### src/rtl/dma_desc_pkg.sv
// Shared descriptor definitions for the descriptor memory and its fetch engine.
package dma_desc_pkg;

    localparam int unsigned NUM_DESCRIPTORS_DEFAULT = 16;

    typedef struct packed {
        logic [15:0] src_address;
        logic [15:0] dst_address;
        logic [31:0] payload_ptr;
    } descriptor_t;

    typedef enum logic [1:0] {
        IDLE = 2'd0,
        REQ  = 2'd1,
        CAPT = 2'd2,
        OUT  = 2'd3
    } fetch_state_t;

    // A null descriptor carries no payload and may be dropped by the fetcher.
    function automatic logic is_null_desc(input descriptor_t d);
        return d.payload_ptr == '0;
    endfunction

endpackage

### src/rtl/descriptor_fetch_if.sv
// Descriptor memory read port plus the outgoing descriptor stream.
interface descriptor_fetch_if
    import dma_desc_pkg::*;
#(
    parameter int unsigned IDX_W = $clog2(NUM_DESCRIPTORS_DEFAULT)
);
    logic [IDX_W-1:0] mem_addr_o;
    logic [15:0]      mem_src_i;
    logic [15:0]      mem_dst_i;
    logic [31:0]      mem_ptr_i;

    logic             desc_valid_o;
    logic             desc_ready_i;
    logic [15:0]      desc_src_o;
    logic [15:0]      desc_dst_o;
    logic [31:0]      desc_ptr_o;
    logic [IDX_W-1:0] desc_idx_o;

    modport master (
        output mem_addr_o,
        input  mem_src_i,
        input  mem_dst_i,
        input  mem_ptr_i,
        output desc_valid_o,
        input  desc_ready_i,
        output desc_src_o,
        output desc_dst_o,
        output desc_ptr_o,
        output desc_idx_o
    );

    modport slave (
        input  mem_addr_o,
        output mem_src_i,
        output mem_dst_i,
        output mem_ptr_i,
        input  desc_valid_o,
        output desc_ready_i,
        input  desc_src_o,
        input  desc_dst_o,
        input  desc_ptr_o,
        input  desc_idx_o
    );

endinterface

### src/rtl/desc_out_slice.sv
// Output holding register for one descriptor; loads only when load_i is high.
module desc_out_slice
    import dma_desc_pkg::*;
(
    input  logic        clk_i,
    input  logic        resetn_i,
    input  logic        load_i,
    input  descriptor_t desc_i,
    output descriptor_t desc_o
);

    descriptor_t desc_q;

    always_ff @(posedge clk_i or negedge resetn_i) begin
        if (!resetn_i) begin
            desc_q <= '0;
        end else if (load_i) begin
            desc_q <= desc_i;
        end
    end

    assign desc_o = desc_q;

endmodule

### src/rtl/descriptor_fetch.sv
// Walks a wrapping range of descriptor slots through a registered-read memory and
// streams each descriptor out on valid/ready, optionally dropping null entries.
module descriptor_fetch
    import dma_desc_pkg::*;
#(
    parameter int unsigned NUM_DESCRIPTORS = NUM_DESCRIPTORS_DEFAULT,
    parameter int unsigned IDX_W           = $clog2(NUM_DESCRIPTORS),
    parameter bit          SKIP_NULL       = 1'b1
) (
    input  logic               clk_i,
    input  logic               resetn_i,
    input  logic               start_i,
    input  logic [IDX_W-1:0]   first_idx_i,
    input  logic [IDX_W:0]     count_i,
    input  logic               abort_i,
    output logic               busy_o,
    output logic               done_o,
    descriptor_fetch_if.master bus
);

    localparam logic [IDX_W:0] NumDesc = (IDX_W + 1)'(NUM_DESCRIPTORS);
    localparam logic [IDX_W:0] OneLeft = (IDX_W + 1)'(1);

    fetch_state_t     state_q, state_d;
    logic [IDX_W-1:0] cur_idx_q, cur_idx_d;
    logic [IDX_W:0]   remaining_q, remaining_d;
    logic [IDX_W-1:0] out_idx_q;
    logic             done_q, done_d;
    logic             load;
    logic             advance;
    descriptor_t      mem_desc;
    descriptor_t      out_desc;

    assign mem_desc = '{
        src_address: bus.mem_src_i,
        dst_address: bus.mem_dst_i,
        payload_ptr: bus.mem_ptr_i
    };

    always_comb begin
        state_d     = state_q;
        cur_idx_d   = cur_idx_q;
        remaining_d = remaining_q;
        done_d      = 1'b0;
        load        = 1'b0;
        advance     = 1'b0;

        case (state_q)
            IDLE: begin
                if (start_i && !abort_i) begin
                    if (count_i == '0) begin
                        // Empty walk completes without touching the memory.
                        done_d = 1'b1;
                    end else begin
                        state_d     = REQ;
                        cur_idx_d   = first_idx_i;
                        remaining_d = (count_i > NumDesc) ? NumDesc : count_i;
                    end
                end
            end
            REQ: begin
                state_d = CAPT;
            end
            CAPT: begin
                if (SKIP_NULL && is_null_desc(mem_desc)) begin
                    advance = 1'b1;
                end else begin
                    load    = 1'b1;
                    state_d = OUT;
                end
            end
            OUT: begin
                if (bus.desc_ready_i) begin
                    advance = 1'b1;
                end
            end
            default: begin
                state_d = IDLE;
            end
        endcase

        if (advance) begin
            remaining_d = remaining_q - 1'b1;
            cur_idx_d   = cur_idx_q + 1'b1;
            if (remaining_q == OneLeft) begin
                state_d = IDLE;
                done_d  = 1'b1;
            end else begin
                state_d = REQ;
            end
        end

        // Abort overrides everything, including a completing handshake's done pulse.
        if (abort_i && (state_q != IDLE)) begin
            state_d     = IDLE;
            cur_idx_d   = cur_idx_q;
            remaining_d = remaining_q;
            done_d      = 1'b0;
        end
    end

    always_ff @(posedge clk_i or negedge resetn_i) begin
        if (!resetn_i) begin
            state_q     <= IDLE;
            cur_idx_q   <= '0;
            remaining_q <= '0;
            out_idx_q   <= '0;
            done_q      <= 1'b0;
        end else begin
            state_q     <= state_d;
            cur_idx_q   <= cur_idx_d;
            remaining_q <= remaining_d;
            done_q      <= done_d;
            if (load) begin
                out_idx_q <= cur_idx_q;
            end
        end
    end

    desc_out_slice u_out_slice (
        .clk_i    (clk_i),
        .resetn_i (resetn_i),
        .load_i   (load),
        .desc_i   (mem_desc),
        .desc_o   (out_desc)
    );

    assign bus.mem_addr_o   = (state_q == IDLE) ? '0 : cur_idx_q;
    assign bus.desc_valid_o = (state_q == OUT);
    assign bus.desc_src_o   = out_desc.src_address;
    assign bus.desc_dst_o   = out_desc.dst_address;
    assign bus.desc_ptr_o   = out_desc.payload_ptr;
    assign bus.desc_idx_o   = out_idx_q;

    assign busy_o = (state_q != IDLE);
    assign done_o = done_q;

endmodule
### src/flat_wrapper.sv
// flat-port wrapper written by rule: the top's interface ports become plain ports
module descriptor_fetch_flat import dma_desc_pkg::*;
#(
    parameter int unsigned NUM_DESCRIPTORS = NUM_DESCRIPTORS_DEFAULT,
    parameter int unsigned IDX_W           = $clog2(NUM_DESCRIPTORS),
    parameter bit          SKIP_NULL       = 1'b1
)
  (clk_i, resetn_i, start_i, first_idx_i, count_i, abort_i, busy_o, done_o, bus_mem_addr_o, bus_mem_src_i, bus_mem_dst_i, bus_mem_ptr_i, bus_desc_valid_o, bus_desc_ready_i, bus_desc_src_o, bus_desc_dst_o, bus_desc_ptr_o, bus_desc_idx_o);
  descriptor_fetch_if #(.IDX_W(IDX_W)) bus_i ();
  input  logic clk_i;
  input  logic resetn_i;
  input  logic start_i;
  input  logic [IDX_W-1:0] first_idx_i;
  input  logic [IDX_W:0] count_i;
  input  logic abort_i;
  output logic busy_o;
  output logic done_o;
  output wire logic [$bits(bus_i.mem_addr_o)-1:0] bus_mem_addr_o;
  input wire logic [$bits(bus_i.mem_src_i)-1:0] bus_mem_src_i;
  input wire logic [$bits(bus_i.mem_dst_i)-1:0] bus_mem_dst_i;
  input wire logic [$bits(bus_i.mem_ptr_i)-1:0] bus_mem_ptr_i;
  output wire logic [$bits(bus_i.desc_valid_o)-1:0] bus_desc_valid_o;
  input wire logic [$bits(bus_i.desc_ready_i)-1:0] bus_desc_ready_i;
  output wire logic [$bits(bus_i.desc_src_o)-1:0] bus_desc_src_o;
  output wire logic [$bits(bus_i.desc_dst_o)-1:0] bus_desc_dst_o;
  output wire logic [$bits(bus_i.desc_ptr_o)-1:0] bus_desc_ptr_o;
  output wire logic [$bits(bus_i.desc_idx_o)-1:0] bus_desc_idx_o;
  assign bus_mem_addr_o = bus_i.mem_addr_o;
  assign bus_i.mem_src_i = bus_mem_src_i;
  assign bus_i.mem_dst_i = bus_mem_dst_i;
  assign bus_i.mem_ptr_i = bus_mem_ptr_i;
  assign bus_desc_valid_o = bus_i.desc_valid_o;
  assign bus_i.desc_ready_i = bus_desc_ready_i;
  assign bus_desc_src_o = bus_i.desc_src_o;
  assign bus_desc_dst_o = bus_i.desc_dst_o;
  assign bus_desc_ptr_o = bus_i.desc_ptr_o;
  assign bus_desc_idx_o = bus_i.desc_idx_o;
  descriptor_fetch #(.NUM_DESCRIPTORS(NUM_DESCRIPTORS), .IDX_W(IDX_W), .SKIP_NULL(SKIP_NULL)) u_core (.clk_i(clk_i), .resetn_i(resetn_i), .start_i(start_i), .first_idx_i(first_idx_i), .count_i(count_i), .abort_i(abort_i), .busy_o(busy_o), .done_o(done_o), .bus(bus_i));
endmodule
### config.mk
export PLATFORM = asap7
export DESIGN_NAME = descriptor_fetch_flat
export DESIGN_NICKNAME = d
export VERILOG_FILES = /design/src/rtl/dma_desc_pkg.sv /design/src/rtl/descriptor_fetch_if.sv /design/src/rtl/desc_out_slice.sv /design/src/rtl/descriptor_fetch.sv /design/src/flat_wrapper.sv
export SDC_FILE = /design/constraint.sdc
export NUM_CORES = 1
export LEC_CHECK = 0
export BUFFER_PORTS_ARGS = -buffer_cell BUFx2_ASAP7_75t_R
export CAP_MARGIN = 15
export CORE_MARGIN = 1
export CORE_UTILIZATION = 35
export CORNER = BC
export DETAILED_ROUTE_END_ITERATION = 8
export PLACE_DENSITY = 0.63
export RECOVER_POWER = 100
export SYNTH_ARGS = -nofsm -noshare
export SYNTH_HDL_FRONTEND = slang
export SYNTH_SLANG_ARGS = --single-unit
### constraint.sdc
# times in ps, capacitances in fF
create_clock -name clk_i -period 180 [get_ports clk_i]
set_input_delay 9 -clock clk_i [delete_from_list [all_inputs] [get_ports clk_i]]
set_output_delay 9 -clock clk_i [all_outputs]
set_load 1 [all_outputs]
======== Yosys cells after proc, flatten, opt, wreduce, memory -nomap -nowiden ========
Index checks and enable logic that the tools add are counted.
cells by class
  bitwise logic cells ..................... 1
  mux-type cells .......................... 28
  magnitude comparators ................... 1
  reduce and logical (&&, ||, !) cells .... 12
  add/sub/neg operators ................... 2
  eq/ne operators ......................... 8
operators by type and width
  cell                                                    count
  logical NOT 32 bit                                      1
  two-way mux 5 bit                                       5
  two-way mux 4 bit                                       5
  two-way mux 1 bit                                       11
  two-way mux 2 bit                                       5
  inequality test 4 x 3 -> 1 bit (second input constant)  2
  AND reduction 4 bit                                     2
  case mux 2 bit (3 select lines)                         1
  nonzero test 2 bit                                      3
  == test 5 x 1 -> 1 bit (second input constant)          1
  greater-than comparator 5 bit (second input constant)   1
  logical NOT 5 bit                                       1
  nonzero test 5 bit                                      1
  subtractor 5 x 1 -> 5 bit (second input constant)       1
  adder 4 x 1 -> 4 bit (second input constant)            1
  == test 2 bit (second input constant)                   2
  inequality test 4 x 1 -> 1 bit (second input constant)  1
  == test 2 x 1 -> 1 bit (second input constant)          1
  logical AND 1 bit                                       2
  logical NOT 2 bit                                       1
  inequality test 2 x 1 -> 1 bit (second input constant)  1
  case mux 1 bit (2 select lines)                         1
  logical NOT 1 bit                                       1
  inverter 1 bit                                          1
storage, ports and cells
  flip-flop bits (word level) ............. 80
  word-level logic and storage cells ...... 60
  output and inout port bits .............. 75

======== Depth between registers and ports, before layout ========
Gate-level depths: netlist of run 1.
  depth in word-level cells ............... 7
  mapped depth ............................ 8

======== Hierarchy ========
A second synthesis of run 1 with hierarchy kept.
unflattened totals
  cell total of the unflattened synthesis .. 398
  area, all modules ....................... 58.072 um2
by module, submodules not included
  module            sequential area each (um2)  area each (um2)  cells an instance  times used
  desc_out_slice    24.261                      41.626           271                1
  descriptor_fetch  6.065                       16.446           127                1

======== Worst setup path before layout of run 1 ========
OpenSTA, ideal clock, no wires.
  path type ............................... input -> register
  from .................................... in bus_mem_ptr_i[13]
  to ...................................... reg u_core.cur_idx_q[2]
  buffers on the path ..................... 1
  arrival time ............................ 180.8 ps
  library setup time ...................... 14.7 ps
  cell stages on the path ................. 7
  required time ........................... 165.3 ps
  setup slack ............................. -15.5 ps
  cell sequence ........................... OR4x1 -> OR5x1 -> OR5x1 -> NAND2x1 -> BUFx4f -> AO21x1 -> AO22x2
between the ends
  word-level cells in the longest chain between the ends .. 5
  elaborated cells between the ends (all ways) .. 8
  classes of those cells .................. eq/ne: 1; mux: 3; reduce/logical: 4
ends and longest elaborated chain
  item                                                                                   line                     RTL
  start, declared                                                                        flat_wrapper.sv:21       input wire logic [$bits(bus_i.mem_ptr_i)-1:0] bus_mem_ptr_i;
  logical NOT 32 bit *                                                                   dma_desc_pkg.sv:21       return d.payload_ptr == '0;
  two-way mux 1 bit *                                                                    descriptor_fetch.sv:65   if (SKIP_NULL && is_null_desc(mem_desc)) begin
  case mux 1 bit (2 select lines) *                                                      descriptor_fetch.sv:48   case (state_q)
  inequality test 2 x 1 -> 1 bit (no line) / nonzero test 2 bit (equally long branches)  --
  AND reduction 4 bit (no line)                                                          --
  end signal, assigned                                                                   descriptor_fetch.sv:111  cur_idx_q <= cur_idx_d;
  end, declared                                                                          descriptor_fetch.sv:25   logic [IDX_W-1:0] cur_idx_q, cur_idx_d;
Mark *: on every way between the ends. The rest lies on a longest branch, timed or not.
A chain may end at the register's enable or synchronous reset.

======== Final worst setup path of run 1 ========
  from .................................... reg u_core.state_q[0]
  to ...................................... reg u_core.u_out_slice.desc_q (netlist bit u_core.u_out_slice.desc_o[16])
between the ends
  word-level cells in the longest chain between the ends .. 2
ends and longest elaborated chain
  item                    line                     RTL
  start, declared         descriptor_fetch.sv:24   fetch_state_t state_q, state_d;
  start signal, assigned  descriptor_fetch.sv:110  state_q <= state_d;
  == test 2 bit           descriptor_fetch.sv:48
  two-way mux 1 bit       descriptor_fetch.sv:48
  end signal, assigned    desc_out_slice.sv:18     desc_q <= desc_i;
  end, declared           desc_out_slice.sv:12     descriptor_t desc_q;
Every way passes these cells.

==> results of run 1 <==
==> cells in the mapped netlist (all sizes together) (3+ instances only) <==
library cell | instances | area (um2)
OR2 | 3 | 0.262
BUF | 26 | 2.20
AO22 | 3 | 0.437
OR4 | 8 | 0.816
AND3 | 70 | 6.12
AOI21 | 7 | 0.816
NOR2 | 5 | 0.437
AND2 | 9 | 0.787
NAND2 | 10 | 0.933
AND4 | 4 | 0.408
OAI21 | 4 | 0.467
DFFASRHQN | 80 | 30.3
OA21 | 9 | 0.919
AO21 | 77 | 6.74
OR5 | 6 | 0.700
INV | 84 | 3.67
==> cell type report <==
class	instances	area, um2	area share
sequential	80	30.3	0.341
clock buffer	15	1.52	0.0170
inverter	84	3.70	0.0416
multi-input combinational	225	21.3	0.240
timing repair buffer	340	25.9	0.291
tap	94	2.74	0.0308
tie	80	3.50	0.0393
==> metal layers <==
layer	GRT usage	share of wire
M2	0.188	0.35
M3	0.179	0.49
M4	0.0309	0.12
M5	0.0285	0.042
M6	0	0
M7	0	0
==> cells by family (layout without fill, tap and decap cells) <==
kind of cell	Yosys count	after routing
other cells	1	80
xor+xnor	2	2
buf+inv	110	439
compound gates	106	106
flops	80	80
simple gates	117	117
==> flip-flops by register name, indices dropped and copies added (netlist names) <==
| name | count |
|---|---|
| u_core.cur_idx_q | 4 |
| u_core.bus.desc_idx_o | 4 |
| u_core.u_out_slice.desc_o | 64 |
| u_core.state_q | 2 |
| u_core.remaining_q | 5 |
| u_core.done_o | 1 |
==> final timing paths <==
| kind | startpoint | to | slack (ps) |
|---|---|---|---|
| worst min register to register | u_core.remaining_q[4] | u_core.remaining_q[4] | 42 |
| worst max-delay path | u_core.state_q[0] | u_core.u_out_slice.desc_o[16] | -9 |
| min in group asynchronous | resetn_i | u_core.u_out_slice.desc_o[43] | 12 |
| worst max register to register | u_core.state_q[0] | u_core.u_out_slice.desc_o[16] | -9 |
| max in group asynchronous | resetn_i | u_core.u_out_slice.desc_o[19] | 119 |
| worst min-delay path | first_idx_i[0] | u_core.cur_idx_q[0] | 4 |
==> cells in the final DEF (no fill, tap or decap), drive strengths merged <==
| master | n |
|---|---|
| AOI21 | 7 |
| DFFASRHQN | 80 |
| NAND2 | 10 |
| AO22 | 3 |
| OAI22 | 1 |
| AND2 | 9 |
| AO21 | 77 |
| AND3 | 70 |
| INV | 84 |
| OR4 | 8 |
| AO32 | 2 |
| OR3 | 1 |
| OR2 | 3 |
| OA21 | 9 |
| OAI21 | 4 |
| XNOR2 | 2 |
| AOI22 | 1 |
| NOR3 | 1 |
| TIEHI | 80 |
| AND4 | 4 |
| OR5 | 6 |
| BUF | 355 |
| NOR2 | 5 |
| OA211 | 2 |
==> per-stage QoR <==
stage | utilization | cells | setup TNS, ps
after floorplan | - | 495 | -78.9
after global placement | 0.471 | 748 | -1886
after detailed placement | 0.471 | 748 | -1869
after CTS | 0.549 | 913 | -40.6
after global routing | 0.550 | 918 | -221
final | 0.550 | 918 | -123
==> power by group <==
| part | internal (mW) | switching (mW) | total (mW) |
|---|---|---|---|
| registers | 1.02 | 0.106 | 1.13 |
| clock network | 0.192 | 0.213 | 0.405 |
| logic | 0.672 | 0.572 | 1.24 |
==> timing repair <==
item	in CTS	in global routing
hold endpoints to repair	137	2
hold buffers	148	2
pin swaps	5	2
setup buffers	2	4
gates resized for setup	5	2
setup endpoints to repair	12	25
==> tightest hold or removal path: stages <==
cell and delay [ps]:
BUFx2 10, BUFx2 14, NOR2x1 7, OA211x2 18, AOI21x1 6
==> flow_metrics.env, run 1 <==
export IMPL_clk_transition_reported_paths_ps=17
export IMPL_ant_nets=0
export IMPL_yosys_warnings=1
export IMPL_grt_max_degree=37
export IMPL_cts_inserted_buffers=9
export IMPL_dominantRegCellSynth="DFFASRHQNx1"
export IMPL_syn_cell_area_um2=57.4
export IMPL_placed_cell_area_um2=76.1
export IMPL_critPathMaxStageDelay_ps=55
export IMPL_drtIter0Drc=96
export IMPL_track_usage=0.0872
export IMPL_hold_path_class="input pin to register"
export IMPL_arrival_ps=222
export IMPL_synthCells=416
export IMPL_ys_types=28
export IMPL_power_mw=2.78
export IMPL_clock_sinks=80
export IMPL_maxCapViolations=0
export IMPL_crit_required_ps=214
export IMPL_fp_dieH_um=14.8
export IMPL_synthAdderAreaFrac=0
export IMPL_via_count=5456
export IMPL_ioPinCount=153
export IMPL_initial_core_util=0.355
export IMPL_leakage_nw=45.2
export IMPL_slew_headroom=0.622
export IMPL_path_class="register to register"
export IMPL_routedWlPerCell_um=1.67
export IMPL_crit_chain="AND2x2 -> BUFx4f -> AND3x1 -> BUFx2 -> AO21x1"
export IMPL_path_depth=5
export IMPL_slew_viol_final=0
export IMPL_report_final_hold_viol_count=0
export IMPL_power_density_nw_per_um2=31200
export IMPL_core_rowCount=47
export IMPL_setup_viol=21
export IMPL_io_buffers=152
export IMPL_synth_seq_cells=80
export IMPL_cp_top_family="simple AND/OR/NAND/NOR gates"
export IMPL_drc=0
export IMPL_cts_root_buf="BUFx4"
export IMPL_endpoint_kind="register"
export IMPL_cts_buffer_depth=2
export IMPL_worst_slew_pin_slew_ps=121
export IMPL_drive_gt1_frac=0.472
export IMPL_wl_m4_um=184
export IMPL_rr_worst_depth=5
export IMPL_avgViaCountPerCell=5.94
export IMPL_insertion_delay_ps=47
export IMPL_first_global_vias=5289
export IMPL_syn_area_per_cell_um2=0.138
export IMPL_die_area_um2=219
export IMPL_coreArea_um2=162
export IMPL_synth_comb_area_leader="simple AND/OR/NAND/NOR gates"
export IMPL_dp_slack_ps=-31.3
export IMPL_fp_dieW_um=14.8
export IMPL_final_area_um2=89.0
export IMPL_violations="setup timing"
export IMPL_m3_length_um=750
export IMPL_holdPathStages=5
export IMPL_period_share=1.05
export IMPL_rsz0062_at_grt="yes"
export IMPL_fin_crit_ps=189
export IMPL_cts_tree="done"
export IMPL_synth_xor_area_frac=0.00559
export IMPL_yosysSeqAreaShare=0.528
export IMPL_drt_m2_wl_um=538
export IMPL_gp_congestion=0.575
export IMPL_hpwlAfterDp_um=1100
export IMPL_startpoint_type="register"
export IMPL_syn2layout_area_growth_pct=55.0
export IMPL_ir_worst_vdd_uv=6300
export IMPL_num_antenna_cells=0
export IMPL_holdWs_ps=4.19
export IMPL_htree_levels=3
export IMPL_wirelength_um=1540
export IMPL_worst_slack_ps=-8.72
export IMPL_overflow=0
export IMPL_critPathSlowestCell="DFFASRHQNx1"
export IMPL_async_flop_share=1.00
export IMPL_run_status="complete, but fails checks"
export IMPL_finClkSkew_ps=2.82
export IMPL_worst_path_max_fanout=35
export IMPL_grt_pass1_wl_um=2450
export IMPL_synth_compound_area_frac=0.176
export IMPL_synthSimpleGateAreaFrac=0.187
export IMPL_fmax_mhz=5300
export IMPL_drtPass1Iterations=4
export IMPL_fillCellCount=850
export IMPL_path_buf_inv=2
export IMPL_num_nets_final=898
Note: power is estimated with default switching activity, not from simulation.
==> run 2, diff against run 1 <==
--- a/config.mk
+++ b/config.mk
@@ -13,6 +13,7 @@
 export DETAILED_ROUTE_END_ITERATION = 8
 export PLACE_DENSITY = 0.63
 export RECOVER_POWER = 100
+export SKIP_LAST_GASP = 1
 export SYNTH_ARGS = -nofsm -noshare
 export SYNTH_HDL_FRONTEND = slang
 export SYNTH_SLANG_ARGS = --single-unit
==> run 2 against run 1 <==
Compared with the run above: the run still ends with setup timing unresolved; via count about the same; count of clock-buffer cells in the layout is the same; fmax shrank 0.25%; sequential power barely moved; total power hardly changed; routed wire length about the same; first-iteration DRC count down 3.1%; global-route usage unchanged; critical path depth is the same; setup slack got worse by 0.47 ps; critical path type unchanged; critical endpoint unchanged; largest power group unchanged; highest routed layer unchanged.
==> flow_metrics.env, run 2 (synthesis results as in run 1) <==
export IMPL_drive_gt1_frac=0.472
export IMPL_gp_congestion=0.575
export IMPL_run_status="complete, but fails checks"
export IMPL_cts_tree="done"
export IMPL_power_switching_mw=0.891
export IMPL_place_inst=748
export IMPL_fp_dieH_um=14.8
export IMPL_coreArea_um2=162
export IMPL_cts_root_buf="BUFx4"
export IMPL_fillCellCount=849
export IMPL_fin_setup_tns_ps=-124
export IMPL_hpwlAfterDp_um=1100
export IMPL_period_share=1.05
export IMPL_startpoint_type="register"
export IMPL_final_cell_mix="BUFx2, INVx1, DFFASRHQNx1, TIEHIx1, AO21x1"
export IMPL_worst_slew_pin_slew_ps=121
export IMPL_syn2layout_area_growth_pct=55.1
export IMPL_final_util=0.550
export IMPL_placed_cell_area_um2=76.1
export IMPL_hold_path_class="input pin to register"
export IMPL_ant_nets=0
export IMPL_endpoint_kind="register"
export IMPL_worst_path_max_fanout=35
export IMPL_initial_core_util=0.355
export IMPL_drtPass1Iterations=4
export IMPL_stdcell_count=918
export IMPL_first_global_vias=5288
export IMPL_clockPowerShare=0.146
export IMPL_path_class="register to register"
export IMPL_num_antenna_cells=0
export IMPL_worst_slack_ps=-9.19
export IMPL_clk_transition_reported_paths_ps=17
export IMPL_die_area_um2=219
export IMPL_arrival_ps=223
export IMPL_core_rowCount=47
export IMPL_wirelength_um=1540
export IMPL_wl_m4_um=178
export IMPL_htree_levels=3
export IMPL_track_usage=0.0872
export IMPL_holdWs_ps=4.91
export IMPL_drtIter0Drc=93
export IMPL_clock_sinks=80
export IMPL_dp_slack_ps=-31.3
export IMPL_leakage_nw=45.3
export IMPL_fp_dieW_um=14.8
export IMPL_maxCapViolations=0
export IMPL_via_count=5459
export IMPL_finClkSkew_ps=2.82
export IMPL_grt_pass1_wl_um=2450
export IMPL_rsz0062_at_grt="yes"
export IMPL_slew_headroom=0.622
export IMPL_report_final_hold_viol_count=0
export IMPL_cts_inserted_buffers=9
export IMPL_io_buffers=152
export IMPL_violations="setup timing"
export IMPL_drt_m2_wl_um=542
export IMPL_switching_share=0.321
export IMPL_power_mw=2.78
export IMPL_power_density_nw_per_um2=31200
export IMPL_insertion_delay_ps=47
export IMPL_ir_worst_vdd_uv=6300
export IMPL_num_nets_final=898
export IMPL_routedWlPerCell_um=1.68
export IMPL_setup_viol=19
export IMPL_internal_power_mw=1.89
export IMPL_grt_max_degree=37
export IMPL_avgViaCountPerCell=5.95
export IMPL_final_area_um2=89.0
export IMPL_fin_crit_ps=189
export IMPL_cts_buffer_depth=2
export IMPL_slew_viol_final=0
export IMPL_m3_length_um=752
export IMPL_final_common_cell="BUFx2"
export IMPL_pwr_share_comb=0.448
export IMPL_seq_power_share=0.407
export IMPL_ioPinCount=153
export IMPL_drc=0
export IMPL_crit_required_ps=214
export IMPL_fmax_mhz=5290
export IMPL_largest_reg_flops=64
export IMPL_overflow=0
## run 2: changes by cell type in the layout (fill, tap and decap cells not counted)
cell and delta:
BUFx2 -1, BUFx3 +1
## run 2: layout make-up
| cell class | instances | area (um2) | area share |
|---|---|---|---|
| Inverter | 84 | 3.70 | 0.0416 |
| Tap cell | 94 | 2.74 | 0.0308 |
| Multi-Input combinational cell | 225 | 21.3 | 0.240 |
| Sequential cell | 80 | 30.3 | 0.341 |
| Clock buffer | 15 | 1.52 | 0.0170 |
| Timing Repair Buffer | 340 | 25.9 | 0.291 |
| Tie cell | 80 | 3.50 | 0.0393 |
## run 2: worst max-delay path, stage by stage (launching register included)
cell	delay (ps)
DFFASRHQNx1	55
AND2x2	30
BUFx4f	31
AND3x1	25
BUFx2	14
AO21x1	11
## run 2: layer usage
metal | track usage | vias to the layer above | share of wire
M4 | 0.0309 | 89 | 0.12
M6 | 0 | 0 | 0
M7 | 0 | - | 0
M3 | 0.179 | 392 | 0.49
M5 | 0.0285 | 0 | 0.042
M1 | - | 2098 | -
M2 | 0.188 | 2880 | 0.35
## run 2: power by group through the flow
stage                     logic, mW  registers (mW)  clock network [mW]
final                          1.24            1.13               0.405
after global routing           1.31            1.14               0.430
after CTS                      1.25            1.13               0.410
after detailed placement       1.16            1.15                   0
after global placement         1.15            1.15                   0
after floorplan               0.718            1.13                   0
## run 2: what timing repair did
item,CTS,global route
hold endpoints to repair,137,2
setup buffers,2,4
resized for setup,5,2
setup endpoints to repair,12,25
hold buffers,148,2
pin swaps,4,2
## run 2: worst paths after layout
kind / from / cells after the start / to / slack (ps)
worst min-delay path: first_idx_i[0] / 5 / u_core.cur_idx_q[0] / 5
min in group asynchronous: resetn_i / 5 / u_core.u_out_slice.desc_o[43] / 12
worst min register to register: u_core.remaining_q[4] / 1 / u_core.remaining_q[4] / 42
worst max-delay path: u_core.state_q[0] / 5 / u_core.u_out_slice.desc_o[16] / -9
max in group asynchronous: resetn_i / 5 / u_core.u_out_slice.desc_o[19] / 119
worst max register to register: u_core.state_q[0] / 5 / u_core.u_out_slice.desc_o[16] / -9
==> run 3, diff against run 2 <==
--- a/config.mk
+++ b/config.mk
@@ -11,7 +11,7 @@
 export CORE_UTILIZATION = 35
 export CORNER = BC
 export DETAILED_ROUTE_END_ITERATION = 8
-export PLACE_DENSITY = 0.63
+export PLACE_DENSITY = 0.61
 export RECOVER_POWER = 100
 export SKIP_LAST_GASP = 1
 export SYNTH_ARGS = -nofsm -noshare
==> constraint.sdc (replaced) <==
# times in ps, capacitances in fF
create_clock -name clk_i -period 240 [get_ports clk_i]
set_input_delay 12 -clock clk_i [delete_from_list [all_inputs] [get_ports clk_i]]
set_output_delay 12 -clock clk_i [all_outputs]
set_load 1 [all_outputs]
==> run 3 against run 2 <==
Compared with the run above: the run now ends clean; register-to-register slack gained 39 ps; sequential share of layout area increased by 0.90 points; count of clock-buffer cells in the layout is 2 lower; die area is the same; combinational power fell by 28%; routed wire length rose by 0.59%; setup slack better by 39 ps; clock skew fell by 0.26 ps; critical path type unchanged.
==> flow_metrics.env, run 3 (synthesis results as in run 1) <==
export IMPL_run_status="finished, final reports clean"
export IMPL_initial_core_util=0.355
export IMPL_hold_buffers=148
export IMPL_worst_slew_pin_slew_ps=145
export IMPL_drc=0
export IMPL_maxCapViolations=0
export IMPL_drtIter0Drc=175
export IMPL_arrival_ps=255
export IMPL_worst_path_max_fanout=9
export IMPL_finClkSkew_ps=2.56
export IMPL_critPathMaxStageDelay_ps=53
export IMPL_multi_input_area_um2=21.2
export IMPL_startpoint_type="register"
export IMPL_gp_congestion=0.573
export IMPL_clock_sinks=80
export IMPL_power_density_nw_per_um2=24400
export IMPL_fillCellCount=890
export IMPL_leakage_nw=41.8
export IMPL_cts_tree="done"
export IMPL_cts_inserted_buffers=9
export IMPL_insertion_delay_ps=47
export IMPL_fin_crit_ps=210
export IMPL_final_cell_mix="BUFx2, INVx1, DFFASRHQNx1, TIEHIx1, AO21x1"
export IMPL_dp_slack_ps=13.4
export IMPL_reg2reg_setup_slack_ps=30
export IMPL_crit_required_ps=284
export IMPL_seq_area_um2=30.3
export IMPL_grt_max_degree=42
export IMPL_routedWlPerCell_um=1.73
export IMPL_cp_top_family="simple AND/OR/NAND/NOR gates"
export IMPL_ioPinCount=153
export IMPL_largest_reg_flops=64
export IMPL_via_count=5353
export IMPL_first_global_vias=5186
export IMPL_period_share=0.876
export IMPL_cts_setup_buffers=0
export IMPL_core_rowCount=47
export IMPL_clk_transition_reported_paths_ps=19
export IMPL_crit_chain="AND2x2 -> AND4x1 -> NOR2x1 -> AO21x1 -> OR4x1 -> OA21x2"
export IMPL_slew_headroom=0.546
export IMPL_rsz0062_at_grt="no"
export IMPL_hpwlAfterDp_um=1070
export IMPL_htree_levels=3
export IMPL_worst_slack_ps=29.8
export IMPL_io_buffers=152
export IMPL_setup_viol=0
export IMPL_avgViaCountPerCell=5.99
export IMPL_fp_dieH_um=14.8
export IMPL_fin_setup_tns_ps=0
export IMPL_cts_repair_resize_count=0
export IMPL_die_area_um2=219
export IMPL_syn2layout_area_growth_pct=51.0
export IMPL_drtPass1Iterations=4
export IMPL_path_buf_inv=0
export IMPL_grt_pass1_wl_um=2470
export IMPL_final_common_cell="BUFx2"
export IMPL_critPathSlowestCell="DFFASRHQNx1"
export IMPL_hold_path_class="input pin to register"
export IMPL_num_antenna_cells=0
export IMPL_ant_nets=0
export IMPL_num_nets_final=873
export IMPL_track_usage=0.0878
export IMPL_cts_buffer_depth=2
export IMPL_fmax_mhz=4760
export IMPL_fp_dieW_um=14.8
export IMPL_wirelength_um=1550
export IMPL_ir_worst_vdd_uv=5020
export IMPL_endpoint_kind="register"
export IMPL_coreArea_um2=162
export IMPL_drive_gt1_frac=0.451
export IMPL_slew_viol_final=0
export IMPL_report_final_hold_viol_count=0
export IMPL_cts_root_buf="BUFx4"
export IMPL_overflow=0
export IMPL_path_class="register to register"
-- run 3: cell types whose count changed in the layout (fill, tap and decap cells not counted), sizes merged --
| cell | delta |
|---|---|
| INV | +3 |
| BUF | -27 |
-- run 3: power by group --
part / switching (mW) / leakage [nW] / internal, mW
clock: 0.179 / 1.63 / 0.190
sequential: 0.0853 / 9.17 / 0.768
combinational: 0.416 / 31.0 / 0.480
total: 0.681 / 41.8 / 1.44
-- run 3: final cells by class --
cell class                      instances  area share
Clock buffer                           13      0.0200
Clock inverter                          3     0.00286
Inverter                               84      0.0424
Multi-Input combinational cell        225       0.244
Sequential cell                        80       0.350
Tap cell                               94      0.0316
Tie cell                               80      0.0403
Timing Repair Buffer                  315       0.269
-- run 3: final timing paths --
path	from	cells past startpoint	end
max in group asynchronous	resetn_i	4	u_core.u_out_slice.desc_o[16]
min in group asynchronous	resetn_i	4	u_core.u_out_slice.desc_o[37]
worst max-delay path	u_core.state_q[0]	6	u_core.remaining_q[2]
worst max register to register	u_core.state_q[0]	6	u_core.remaining_q[2]
worst min-delay path	count_i[0]	5	u_core.remaining_q[0]
worst min register to register	u_core.remaining_q[4]	1	u_core.remaining_q[4]
-- run 3: metrics by stage --
stage / hold WS (ps) / util / instance area, um2 / power [mW] / std cells
after floorplan: -4.90 / - / 60.9 / 1.39 / 495
after CTS: 1.32 / 0.537 / 86.8 / 2.13 / 894
after detailed placement: 28.8 / 0.458 / 74.1 / 1.71 / 730
after global placement: 29.3 / 0.458 / 74.1 / 1.70 / 730
final: 2.66 / 0.536 / 86.7 / 2.12 / 894
after global routing: 1.15 / 0.536 / 86.7 / 2.20 / 894
-- run 3: layer usage --
layer | routed length (um) | track usage | share of wire
M5 | 63 | 0.0289 | 0.041
M7 | 0 | 0 | 0
M2 | 561 | 0.203 | 0.36
M4 | 191 | 0.0294 | 0.12
M3 | 731 | 0.170 | 0.47
M6 | 0 | 0 | 0
-- run 3: worst reg2reg max path: stages, from the launching register on --
cell         delay (ps)
DFFASRHQNx1          53
AND2x2               21
AND4x1               34
NOR2x1               16
AO21x1               36
OR4x1                33
OA21x2               14
